### config.mk
export PLATFORM = ihp-sg13g2
export DESIGN_NAME = motor_ramp_ctrl_flat
export DESIGN_NICKNAME = d
export VERILOG_FILES = /design/src/rtl/motor_ramp_ctrl_if.sv /design/src/rtl/motor_ramp_ctrl.sv /design/src/flat_wrapper.sv
export SDC_FILE = /design/constraint.sdc
export NUM_CORES = 1
export LEC_CHECK = 0
export BUFFER_PORTS_ARGS = -buffer_cell sg13g2_buf_2
export CAP_MARGIN = 20
export CELL_PAD_IN_SITES_DETAIL_PLACEMENT = 0
export CELL_PAD_IN_SITES_GLOBAL_PLACEMENT = 1
export CORE_ASPECT_RATIO = 1.25
export CORE_MARGIN = 22
export CORE_UTILIZATION = 40
export DETAILED_ROUTE_END_ITERATION = 6
export PLACE_DENSITY_LB_ADDON = 0.1
export REMOVE_ABC_BUFFERS = 1
export SLEW_MARGIN = 20
export SYNTH_ARGS = -nofsm -noshare
export SYNTH_HDL_FRONTEND = slang
export SYNTH_SLANG_ARGS = --single-unit
export TNS_END_PERCENT = 10
### constraint.sdc
create_clock -name cin -period 1.55 [get_ports cin]
set_input_delay 0.155 -clock cin [delete_from_list [all_inputs] [get_ports cin]]
set_output_delay 0.155 -clock cin [all_outputs]
set_load 0.1 [all_outputs]
### src/rtl/motor_ramp_ctrl_if.sv
// motor_ramp_ctrl_if: direction/duty command handshake into the ramp controller
interface motor_ramp_ctrl_if;
  logic       cmd_valid;
  logic       cmd_ready;
  logic       cmd_dir;
  logic [7:0] cmd_duty;
  modport master(output cmd_valid, cmd_dir, cmd_duty, input cmd_ready);
  modport slave(input cmd_valid, cmd_dir, cmd_duty, output cmd_ready);
endinterface

### src/rtl/motor_ramp_ctrl.sv
// motor_ramp_ctrl: rate-limited duty ramp with brake and dead-time direction reversal
module motor_ramp_ctrl #(
  parameter int RAMP_DIV   = 1000,
  parameter int STEP       = 1,
  parameter int DEAD_TICKS = 50000
) (
  input  logic             cin,
  input  logic             rst,
  motor_ramp_ctrl_if.slave cmd,
  input  logic             estop,
  output logic             dir,
  output logic             enable,
  output logic [7:0]       duty_cycle,
  output logic             at_target
);
  localparam int PW = $clog2(RAMP_DIV + 1);
  localparam int DW = $clog2(DEAD_TICKS + 1);
  typedef enum logic [1:0] {IDLE, RUN, BRAKE, DEAD} state_t;
  state_t state, state_n;
  logic [PW-1:0] pre;
  logic [DW-1:0] dcnt, dcnt_n;
  logic [7:0] duty_n, tgt_duty, tgt_duty_n, ramp, brake;
  logic [8:0] up, dn;
  logic tgt_dir, tgt_dir_n, dir_n, live, tick, acc;
  assign tick = pre == PW'(RAMP_DIV - 1);
  assign cmd.cmd_ready = live & ~estop;
  assign acc = cmd.cmd_valid & cmd.cmd_ready;
  assign up = {1'b0, duty_cycle} + 9'(STEP);
  assign dn = {1'b0, duty_cycle} - 9'(STEP);
  assign ramp = duty_cycle < tgt_duty ? (up > {1'b0, tgt_duty} ? tgt_duty : up[7:0])
                                      : (dn[8] || dn[7:0] < tgt_duty ? tgt_duty : dn[7:0]);
  assign brake = dn[8] ? 8'd0 : dn[7:0];
  assign enable = (state == RUN || state == BRAKE) && duty_cycle != 8'd0;
  assign at_target = (state == IDLE || state == RUN) && duty_cycle == tgt_duty && dir == tgt_dir;
  // next state: estop overrides everything; dead counter restarts whenever DEAD is not counting
  always_comb begin
    state_n = state;
    duty_n = duty_cycle;
    dcnt_n = '0;
    dir_n = dir;
    tgt_dir_n = acc ? cmd.cmd_dir : tgt_dir;
    tgt_duty_n = acc ? cmd.cmd_duty : tgt_duty;
    if (estop) begin
      state_n = DEAD;
      duty_n = '0;
      tgt_duty_n = '0;
    end else begin
      case (state)
        IDLE: begin
          duty_n = '0;
          if (tgt_duty != 8'd0) state_n = tgt_dir == dir ? RUN : DEAD;
        end
        RUN: begin
          if (tgt_dir != dir) state_n = duty_cycle != 8'd0 ? BRAKE : DEAD;
          else if (duty_cycle == 8'd0 && tgt_duty == 8'd0) state_n = IDLE;
          else if (tick) duty_n = ramp;
        end
        BRAKE: begin
          if (tgt_dir == dir) state_n = RUN;
          else if (duty_cycle == 8'd0) state_n = DEAD;
          else if (tick) duty_n = brake;
        end
        DEAD: begin
          duty_n = '0;
          if (dcnt == DW'(DEAD_TICKS - 1)) begin
            dir_n = tgt_dir;
            state_n = tgt_duty != 8'd0 ? RUN : IDLE;
          end else dcnt_n = dcnt + DW'(1);
        end
      endcase
    end
  end
  // state, targets and free-running ramp prescaler
  always_ff @(posedge cin or posedge rst) begin
    if (rst) begin
      state <= IDLE;
      pre <= '0;
      dcnt <= '0;
      duty_cycle <= '0;
      dir <= 1'b1;
      tgt_dir <= 1'b1;
      tgt_duty <= '0;
      live <= 1'b0;
    end else begin
      state <= state_n;
      pre <= tick ? '0 : pre + PW'(1);
      dcnt <= dcnt_n;
      duty_cycle <= duty_n;
      dir <= dir_n;
      tgt_dir <= tgt_dir_n;
      tgt_duty <= tgt_duty_n;
      live <= 1'b1;
    end
  end
endmodule

### src/flat_wrapper.sv
// flat-port wrapper written by rule: the top's interface ports become plain ports
module motor_ramp_ctrl_flat 
#(
  parameter int RAMP_DIV   = 1000,
  parameter int STEP       = 1,
  parameter int DEAD_TICKS = 50000
)
  (cin, rst, estop, dir, enable, duty_cycle, at_target, cmd_cmd_valid, cmd_cmd_dir, cmd_cmd_duty, cmd_cmd_ready);
  motor_ramp_ctrl_if cmd_i ();
  input  logic cin;
  input  logic rst;
  input  logic estop;
  output logic dir;
  output logic enable;
  output logic [7:0] duty_cycle;
  output logic at_target;
  input wire logic [$bits(cmd_i.cmd_valid)-1:0] cmd_cmd_valid;
  input wire logic [$bits(cmd_i.cmd_dir)-1:0] cmd_cmd_dir;
  input wire logic [$bits(cmd_i.cmd_duty)-1:0] cmd_cmd_duty;
  output wire logic [$bits(cmd_i.cmd_ready)-1:0] cmd_cmd_ready;
  assign cmd_i.cmd_valid = cmd_cmd_valid;
  assign cmd_i.cmd_dir = cmd_cmd_dir;
  assign cmd_i.cmd_duty = cmd_cmd_duty;
  assign cmd_cmd_ready = cmd_i.cmd_ready;
  motor_ramp_ctrl #(.RAMP_DIV(RAMP_DIV), .STEP(STEP), .DEAD_TICKS(DEAD_TICKS)) u_core (.cin(cin), .rst(rst), .cmd(cmd_i), .estop(estop), .dir(dir), .enable(enable), .duty_cycle(duty_cycle), .at_target(at_target));
endmodule
==> results of run 1 <==
[synth_stat cells, types with 17 or more instances]
cell type / number
dfrbpq_1: 47
buf_1: 21
nand3_1: 23
inv_1: 19
xor2_1: 17
a21oi_1: 17
nor2_1: 49
o21ai_1: 30
nand2_1: 27
nor2b_1: 21
[worst max path at each step]
stage / startpoint / to / slack [ns]
6_report: u_core.duty_cycle[2]$_DFFE_PP0P_ / u_core.duty_cycle[7]$_DFFE_PP0P_ / -0.18
5_1_grt: u_core.duty_cycle[3]$_DFFE_PP0P_ / u_core.duty_cycle[3]$_DFFE_PP0P_ / -0.29
4_1_cts: u_core.duty_cycle[2]$_DFFE_PP0P_ / u_core.duty_cycle[0]$_DFFE_PP0P_ / -0.17
3_5_place_dp: u_core.duty_cycle[2]$_DFFE_PP0P_ / u_core.duty_cycle[3]$_DFFE_PP0P_ / -0.30
3_3_place_gp: u_core.duty_cycle[1]$_DFFE_PP0P_ / u_core.duty_cycle[3]$_DFFE_PP0P_ / -0.28
2_1_floorplan: u_core.duty_cycle[0]$_DFFE_PP0P_ / u_core.duty_cycle[0]$_DFFE_PP0P_ / -0.79
[power groups by stage]
stage	sequential (W)	combinational (W)	clock (W)
5_1_grt	0.00166	0.000283	0.000552
2_1_floorplan	0.00168	0.000121	0
4_1_cts	0.00166	0.000254	0.000514
6_report	0.00166	0.000256	0.000491
3_3_place_gp	0.00168	0.000216	0
3_5_place_dp	0.00168	0.000218	0
[worst max-delay path, cell delays in order, from the launching register on]
cell      delay (ns)
dfrbpq_2        0.23
and4_2          0.21
buf_2           0.11
mux2_1          0.10
nand2b_1        0.06
nand4_1         0.07
buf_1           0.08
buf_1           0.06
buf_1           0.06
buf_1           0.07
buf_1           0.06
buf_1           0.06
buf_1           0.07
a21o_1          0.11
a21oi_2         0.06
or2_1           0.11
a22oi_1         0.07
[placed cells by master (no fill, tap or decap), types with 10 or more instances in the layout]
master	Yosys	routed
and2_1	10	10
nand3_1	23	23
a22oi_1	11	11
a221oi_1	13	13
buf_8	0	11
a21oi_1	17	12
xnor2_1	13	13
xor2_1	17	17
nand2_1	27	27
dfrbpq_1	47	42
nor2b_1	21	21
buf_1	21	107
inv_1	19	20
o21ai_1	30	30
buf_4	4	14
nand2b_1	13	13
nor2_1	49	49
nor3_1	13	11
buf_2	10	37
mux2_1	12	12
[logic make-up (layout without fill, tap and decap cells)]
group                     Yosys count  after routing  synth area share
buffers and inverters              54            189            0.0691
and+or+nand+nor                   190            190             0.291
DFF                                47             47             0.393
other                               1              1           0.00124
muxes                              12             12            0.0372
AOI/OAI and AO/OA                  75             75             0.134
xor gates and xnor gates           30             30            0.0743
[metal layers]
metal | up-vias | GRT usage | part of all wire
Metal4 | 0 | 0.00434 | 0.067
Metal2 | 1485 | 0.193 | 0.56
Metal1 | 1722 | - | -
Metal3 | 105 | 0.0883 | 0.37
Metal5 | - | 0 | 0
[final cells by class]
type | count | area (µm²) | area share
clock buffers | 9 | 131 | 0.0181
clock inverters | 1 | 5.44 | 0.000756
inverters | 19 | 103 | 0.0144
multi-input cells | 307 | 3200 | 0.444
flip-flops and latches | 47 | 2310 | 0.321
tie cells | 1 | 7.26 | 0.00101
repair buffers | 160 | 1440 | 0.201
[repair_timing]
item                                    CTS  global route
setup buffers                            16             3
resized for setup                        24             9
pin swaps                                20            15
endpoints found under the setup margin    9            10
[sequential cells by signal, indices dropped and copies added (netlist names)]
name	cells
u_core.tgt_dir	1
u_core.pre	10
u_core.duty_cycle	8
u_core.dir	1
u_core.state	2
u_core.dcnt	16
u_core.tgt_duty	8
u_core.live	1
[through the flow]
| stage | power (W) | instance area (µm²) |
|---|---|---|
| 6_report | 0.00241 | 7200 |
| 5_1_grt | 0.00250 | 7200 |
| 4_1_cts | 0.00243 | 7130 |
| 3_5_place_dp | 0.00190 | 6740 |
| 3_3_place_gp | 0.00190 | 6740 |
| 2_1_floorplan | 0.00180 | 5560 |
==> metrics.txt, run 1 <==
status=finished, violations left; failing checks=setup timing; routed len/inst=approximately 24 µm; Layout area overhead=22.9%; Max Fclk=580 MHz; final non-filler cell total=roughly 540; Slew Limit Fails=0; worst setup margin=-0.175 ns; pin count of the biggest net entering global routing=9; top-area cell type share of the netlist area=0.393; max_cap viols=0; Die Span Y=between 150 and 200 µm; Avg Inst Size Synth=14.3 µm²; Pleak=around 470 nW; Sw Pwr=0.000422 W; predominant post-synthesis flop cell=dfrbpq_1; total CTS buffers=9; share of post-route cells with drive strength above 1=0.149; skew final=0.0100 ns; dpl cells=approximately 520; Max VDD drop=between 0.003 and 0.004 V; Metal4 wire length=between 800 and 900 µm; Synth Register Bits=47; GRT Util Overall=0.0675; Yosys cell types=31; worst-skew pair later-pin latency=0.24 ns; # fillers=just under 900; R2R Path End=u_core.duty_cycle[7]$_DFFE_PP0P_; WL Metal3=approximately 4.8 mm; DIE WIDTH=152 µm; crit path max fanout=5; Hold Path Class=in -> reg; IO Pins=25; hold_sp=cmd_cmd_dir; # Taps=0; gp weighted congestion=about 0.48; Initial Utilization=0.410; CTS tree=done; Req. time, crit path=between 1.5 and 2 ns; first-pass GRT wire length=between 20 and 25 mm; Rows=35; CP Launch Type=flop; Clock Tree Root=buf_4; fin crit share=1.11; Post-Synthesis Cells=409; Final min period=~1.7 ns; final setup vio count=10; crit end category=flop; Synth Warn #=1; initial drt markers=221; clock transition at the registers of the reported paths=approximately 0.06 ns; DRC=0; clock tree buffer depth=2; relative max-transition margin=0.886; Crit Reg-Reg Startpoint=u_core.duty_cycle[2]$_DFFE_PP0P_; Port Buffers=24; H-tree levels=3; Core ar.=0.0143 mm²; initial antenna violation count=0; Routed Antenna Nets=0; clock network fraction of design power=0.204; Seq/Total Area, Yosys=0.393; Net Sw Frac=0.175; dominant cells by area after synthesis=dfrbpq_1 39%, nor2_1 6.1%, o21ai_1 4.6%, xor2_1 4.2%, mux2_1 3.7%; leading area contributor after synthesis=dfrbpq_1; sequential power share=0.690; internal power=0.00199 W; worst r2r path cells=16; worst hold path depth=2; Place WS=-0.300 ns; flop-to-flop setup slack=-0.18 ns; P per Cell Area=334 mW/mm²; hpwl dp=10.4 mm; worst-margin pin slew=approximately 0.29 ns; Setup CP Type=reg -> reg; Crit path arrival time=about 1.8 ns; Hold Worst Slack=between 0.06 and 0.07 ns; Synth Cell Area=between 0.005 and 0.006 mm²; Metal2 wire length=between 7 and 8 mm; Hold Path End=u_core.tgt_dir$_DFFE_PP1P_; max-fanout violation count=0; DR vias/cell=6.09; hold_buf cts=0; Fin. Hold Viols=0; RSZ-0062 raised after global routing=yes; area of the die=around 0.027 mm²; via count of the routed design=around 3300; nets=558; combinational share of power=0.106; WL final=approximately 13 mm; DR pass1 iterations=4; global route overflow=0; diodes inserted=0; CTS Sinks=47; sum of negative setup slack=-1.25 ns; Final Core Density=0.504; vias in the first global route=between 3000 and 4000
Power figures use the tool's default switching activity.
==> inputs of run 2 (changes only) <==
--- a/config.mk
+++ b/config.mk
@@ -5,11 +5,11 @@
 export SDC_FILE = /design/constraint.sdc
 export NUM_CORES = 1
 export LEC_CHECK = 0
+export ABC_AREA = 1
 export BUFFER_PORTS_ARGS = -buffer_cell sg13g2_buf_2
 export CAP_MARGIN = 20
 export CELL_PAD_IN_SITES_DETAIL_PLACEMENT = 0
 export CELL_PAD_IN_SITES_GLOBAL_PLACEMENT = 1
-export CORE_ASPECT_RATIO = 1.25
 export CORE_MARGIN = 22
 export CORE_UTILIZATION = 40
 export DETAILED_ROUTE_END_ITERATION = 6
==> run 2 against run 1 <==
Against the previous run:
- the run still ends with setup timing unresolved
- global-route usage decreased by 0.71 points
- clock power decreased by 1%
- register-to-register slack improved by 0.11 ns
- area after synthesis down 11%
- cell count is 9.2% lower
- sequential power rose by 17%
- die area is 8.2% lower
- worst setup slack improved by 0.11 ns
- non-clock buffer count fell by 72
- utilization fell by 2.8 points
- combinational power grew to 8.1 times the previous value
- clock skew about the same
- critical endpoint is now u_core.duty_cycle[0]$_DFFE_PP0P_
- largest cell class unchanged
==> metrics.txt, run 2 <==
Yosys cell types=31; Synth Warn #=1; relative max-transition margin=0.874; Hold Path Class=in -> reg; Avg Inst Size Synth=13.0 µm²; Rows=30; multi-input logic area=between 0.002 and 0.003 mm²; hold_sp=cmd_cmd_dir; final setup vio count=7; first-pass GRT wire length=16.9 mm; area of the die=around 0.025 mm²; # fillers=about 830; most numerous cell in the Yosys netlist=nand2_1; CTS tree=done; sequential power share=0.432; DRC=0; WL final=around 10 mm; predominant post-synthesis flop cell=dfrbpq_1; pin count of the biggest net entering global routing=9; worst-skew pair later-pin latency=0.24 ns; crit path from=u_core.duty_cycle[1]$_DFFE_PP0P_; Crit path arrival time=1.73 ns; CTS Sinks=between 40 and 50; total CTS buffers=9; clock network fraction of design power=0.108; Post-Synthesis Cells=401; fin area=0.00614 mm²; max-fanout violation count=0; Port Buffers=24; Synth Register Bits=47; gp weighted congestion=about 0.5; DIE WIDTH=roughly 160 µm; CP max stage delay=roughly 0.2 ns; leading area contributor after synthesis=dfrbpq_1; GRT Util Overall=0.0604; via count of the routed design=~2700; crit end category=flop; Max Fclk=between 600 and 700 MHz; crit path max fanout=8; Net Sw Frac=0.385; worst-margin pin slew=approximately 0.32 ns; max reg flops=16; Largest Register=u_core.dcnt; fin crit share=1.04; CP Launch Type=flop; global route overflow=0; skew final=roughly 0.01 ns; Pleak=around 440 nW; top-area cell type share of the netlist area=0.441; Crit path max-delay family=simple AND/OR/NAND/NOR gates; Die Span Y=~160 µm; Core ar.=about 0.013 mm²; Max VDD drop=between 0.01 and 0.015 V; Clock Tree Root=buf_4; max_cap viols=0; Crit path buffers/inverters=3; IO Pins=25; Final min period=approximately 1.6 ns; worst setup margin=-0.0606 ns; combinational share of power=0.460; Sequential Area=0.00231 mm²; DR vias/cell=approximately 5.6; Hold Worst Slack=between 0.06 and 0.07 ns; most common cell after layout, fill and taps aside=nand2_1; diodes inserted=0; hpwl dp=just over 8 mm; Layout area overhead=17.6%; P per Cell Area=733 mW/mm²; Setup CP Type=reg -> reg; vias in the first global route=just under 3000; dpl cell area=roughly 0.0058 mm²; Sw Pwr=roughly 0.0017 W; Slew Limit Fails=0; clock tree buffer depth=2; Routed Antenna Nets=0; status=finished, violations left; initial antenna violation count=0; Worst path most repeated cell=nand2_1; top flop regs=u_core.dcnt x16, u_core.pre x10; Synth Cell Area=between 0.005 and 0.006 mm²; RSZ-0062 raised after global routing=yes; DR pass1 iterations=5; routed len/inst=21.0 µm; Crit Reg-Reg Startpoint=u_core.duty_cycle[1]$_DFFE_PP0P_; failing checks=setup timing; Fin. Hold Viols=0; initial drt markers=roughly 100; Seq/Total Area, Yosys=0.441; Req. time, crit path=around 1.7 ns; H-tree levels=3; commonest non-fill, non-tap cells in the layout=72 x nand2_1, 57 x buf_1, 56 x nor2_1; CP cell instances=nor2_2 -> nand3_1 -> nor2_2 -> nand3_1 -> buf_4 -> nor2_2 -> inv_1 -> buf_1 -> nand2_2 -> nand3_1 -> nand2_1 -> nand2_1 -> nand2_1 -> nand2_1; # Taps=0; nets=just over 500; slowest CP cell=dfrbpq_2; dominant cells by area after synthesis=dfrbpq_1 44%, nand2_1 11%, nor2_1 8.1%, inv_1 5.7%, a21oi_1 5.0%; clock transition at the registers of the reported paths=0.04 ns; internal power=roughly 0.0028 W; share of post-route cells with drive strength above 1=0.162; Initial Utilization=0.405; Synth top cells by count=81 x nand2_1, 58 x nor2_1, 55 x inv_1
[run 2: changes by cell type after synthesis, moves of 13 or more]
cell,previous run,this run
xor2_1,17,3
nand2_1,27,81
buf_1,21,3
o21ai_1,30,17
inv_1,19,55
[run 2: final timing paths]
check                      slack (ns)                               end  cells after the start
setup / recovery                -0.06  u_core.duty_cycle[0]$_DFFE_PP0P_                     14
hold / removal                   0.07        u_core.tgt_dir$_DFFE_PP1P_                      2
setup reg to reg                -0.06  u_core.duty_cycle[0]$_DFFE_PP0P_                     14
hold reg to reg                  0.27           u_core.pre[0]$_DFF_PP0_                      1
max in group asynchronous        0.82    u_core.tgt_duty[1]$_DFFE_PP0P_                      4
min in group asynchronous        0.20         u_core.dcnt[13]$_DFF_PP0_                      2
[run 2: logic make-up after synthesis]
kind of cell / after synthesis / synth area share
and+or+nand+nor: 225 / 0.356
other: 1 / 0.00139
AOI/OAI and AO/OA: 53 / 0.0962
buffers and inverters: 62 / 0.0694
DFF: 47 / 0.441
xor gates and xnor gates: 13 / 0.0361
[run 2: repair_timing]
item,in CTS,in global routing
resized for setup,11,18
pin swaps,3,9
setup endpoints to repair,8,15
setup buffers,0,8
hold buffers,0,0
gates cloned,0,0
[run 2: area by class of cell]
| type | count | share of cell area |
|---|---|---|
| tie cells | 1 | 0.00118 |
| repair buffers | 88 | 0.123 |
| inverters | 57 | 0.0520 |
| clock inverters | 1 | 0.000886 |
| clock buffers | 9 | 0.0213 |
| flip-flops and latches | 47 | 0.376 |
| multi-input cells | 291 | 0.425 |
[run 2: per-stage QoR]
step / setup WS [ns] / utilization / instances / total power (W) / TNS (ns)
6_report: -0.0606 / 0.476 / 494 / 0.00450 / -0.305
5_1_grt: -0.215 / 0.476 / 494 / 0.00479 / -2.28
4_1_cts: -0.0285 / 0.465 / 486 / 0.00437 / -0.112
3_5_place_dp: -0.129 / 0.451 / 476 / 0.00385 / -0.756
3_3_place_gp: -0.121 / 0.451 / 476 / 0.00385 / -0.698
2_1_floorplan: -0.530 / - / 396 / 0.00323 / -4.51
[run 2: metal layers]
metal   wire, µm  global-route usage
Metal5         0                   0
Metal4        76                   0
Metal3      5200               0.108
Metal2      5120               0.137
[run 2: power by group through the flow]
stage,Sequential (W),Clock (W),Combinational (W)
after floorplan,0.00223,0,0.00100
after global placement,0.00196,0,0.00190
after detailed placement,0.00196,0,0.00189
after CTS,0.00194,0.000507,0.00192
after global routing,0.00196,0.000553,0.00228
final,0.00195,0.000485,0.00207
==> inputs of run 3 (changes only) <==
--- a/config.mk
+++ b/config.mk
@@ -6,7 +6,7 @@
 export NUM_CORES = 1
 export LEC_CHECK = 0
 export ABC_AREA = 1
-export BUFFER_PORTS_ARGS = -buffer_cell sg13g2_buf_2
+export BUFFER_PORTS_ARGS = -buffer_cell sg13g2_buf_4
 export CAP_MARGIN = 20
 export CELL_PAD_IN_SITES_DETAIL_PLACEMENT = 0
 export CELL_PAD_IN_SITES_GLOBAL_PLACEMENT = 1
==> run 3 against run 2 <==
Against the previous run:
- the flow still finishes with violations (setup timing)
- flip-flop and latch count is the same
- clock power fell by 1%
- register-to-register slack gained 0.03 ns
- count of clock-buffer cells in the layout unchanged
- critical endpoint is now u_core.duty_cycle[4]$_DFFE_PP0P_
- maximum frequency grew 1.6%
- via count rose by 1.7%
- clock skew shrank 0.0068 ns
==> metrics.txt, run 3 (synthesis results as in run 2) <==
Setup CP Type=reg -> reg; CTS Sinks=between 40 and 50; Layout area overhead=22.5%; most common cell after layout, fill and taps aside=nand2_1; Largest Register=u_core.dcnt; diodes inserted=0; crit end category=flop; # Taps=0; crit path max fanout=8; Pleak=429 nW; vias in the first global route=slightly below 3000; dpl cells=479; Port Buffers=24; final non-filler cell total=~500; crit path from=u_core.duty_cycle[0]$_DFFE_PP0P_; failing checks=setup timing; Hold Path Class=in -> reg; CTS tree=done; dpl cell area=~0.006 mm²; fin area=0.00640 mm²; Slew Limit Fails=0; sum of negative setup slack=-0.189 ns; hold_sp=cmd_cmd_dir; Fin. Hold Viols=0; routed len/inst=20.6 µm; total CTS buffers=9; final setup vio count=7; RSZ-0062 raised after global routing=yes; hpwl dp=about 8.2 mm; global route overflow=0; P per Cell Area=approximately 720 mW/mm²; Crit path buffers/inverters=2; IO Pins=25; worst setup margin=-0.0350 ns; via count of the routed design=2793; share of post-route cells with drive strength above 1=0.181; DRC=0; DR vias/cell=5.54; worst-skew pair later-pin latency=~0.23 ns; DIE WIDTH=158 µm; Core ar.=~0.013 mm²; worst-margin pin slew=0.298 ns; Rows=30; commonest non-fill, non-tap cells in the layout=73 x nand2_1, 59 x buf_1, 57 x nor2_1; initial antenna violation count=0; WL Metal3=approximately 5 mm; Worst path most repeated cell=nand2_2; gp weighted congestion=~0.49; clock transition at the registers of the reported paths=roughly 0.05 ns; CP Launch Type=flop; WL final=10.4 mm; first-pass GRT wire length=~17 mm; hold_buf cts=0; Max Fclk=around 630 MHz; Req. time, crit path=between 1.5 and 2 ns; Clock Tree Root=buf_4; max_cap viols=0; status=finished, violations left; top flop regs=u_core.dcnt x16, u_core.pre x10; GRT Util Overall=0.0602; Metal4 wire length=roughly 160 µm; Crit path max-delay family=simple AND/OR/NAND/NOR gates; H-tree levels=3; fin crit share=1.02; slowest CP cell=dfrbpq_2; Final min period=approximately 1.6 ns; clock tree buffer depth=2; Max VDD drop=between 0.04 and 0.05 V; max reg flops=16; nets=~520; initial drt markers=100; Die Span Y=158 µm; area of the die=between 0.02 and 0.03 mm²; max-fanout violation count=0; relative max-transition margin=0.881; Metal2 wire length=between 5 and 6 mm; CP cell instances=buf_8 -> nor2_2 -> nand3_1 -> nor2_2 -> nand3_1 -> buf_1 -> nand2_2 -> nor2_2 -> a21oi_2 -> nand2_2 -> nand2_2 -> nand2_2 -> nand2_1 -> nand3_1 -> nand2_1 -> a21oi_1; Crit Reg-Reg Startpoint=u_core.duty_cycle[0]$_DFFE_PP0P_; Crit path arrival time=~1.7 ns; Top Metal Used=Metal4; Routed Antenna Nets=0; skew final=approximately 0.0035 ns; Initial Utilization=0.405; DR pass1 iterations=4; CP max stage delay=about 0.2 ns; pin count of the biggest net entering global routing=9
==> run 3: power breakdown <==
part           internal, W  switching [W]
combinational     0.000820        0.00139
sequential         0.00182      0.0000891
clock             0.000215       0.000263
==> run 3: timing repair <==
item                                    4_1_cts  5_1_grt
endpoints found under the setup margin       10       15
resized for setup                            24       14
gates cloned                                  0        0
pin swaps                                     8       10
setup buffers                                10        5
==> run 3: area by class of cell <==
class,count,area [µm²]
Tie cell,1,7.26
Multi-Input combinational cell,291,2630
Clock buffer,9,131
Fill cell,806,6500
Inverter,57,323
Clock inverter,1,5.44
Timing Repair Buffer,98,1000
Sequential cell,47,2310
==> run 3: layer usage <==
layer,vias up,global-route usage
Metal3,37,0.106
Metal4,0,0
Metal1,1538,-
Metal2,1218,0.138
Metal5,-,0
==> run 3: worst paths after layout <==
kind / slack [ns] / cells after the start / endpoint
worst min register to register: 0.27 / 1 / u_core.pre[0]$_DFF_PP0_
worst max register to register: -0.04 / 16 / u_core.duty_cycle[4]$_DFFE_PP0P_
worst min-delay path: 0.07 / 2 / u_core.tgt_dir$_DFFE_PP1P_
min in group asynchronous: 0.22 / 2 / u_core.pre[0]$_DFF_PP0_
max in group asynchronous: 0.88 / 4 / u_core.tgt_duty[6]$_DFFE_PP0P_
worst max-delay path: -0.04 / 16 / u_core.duty_cycle[4]$_DFFE_PP0P_
==> run 3: through the flow <==
stage	hold WS, ns	utilization	total power (W)	worst slack, ns
3_5_place_dp	0.263	0.465	0.00388	-0.118
4_1_cts	0.0662	0.489	0.00452	-0.0238
6_report	0.0748	0.496	0.00460	-0.0350
2_1_floorplan	0.237	-	0.00323	-0.530
3_3_place_gp	0.257	0.465	0.00389	-0.122
5_1_grt	0.0530	0.496	0.00489	-0.127
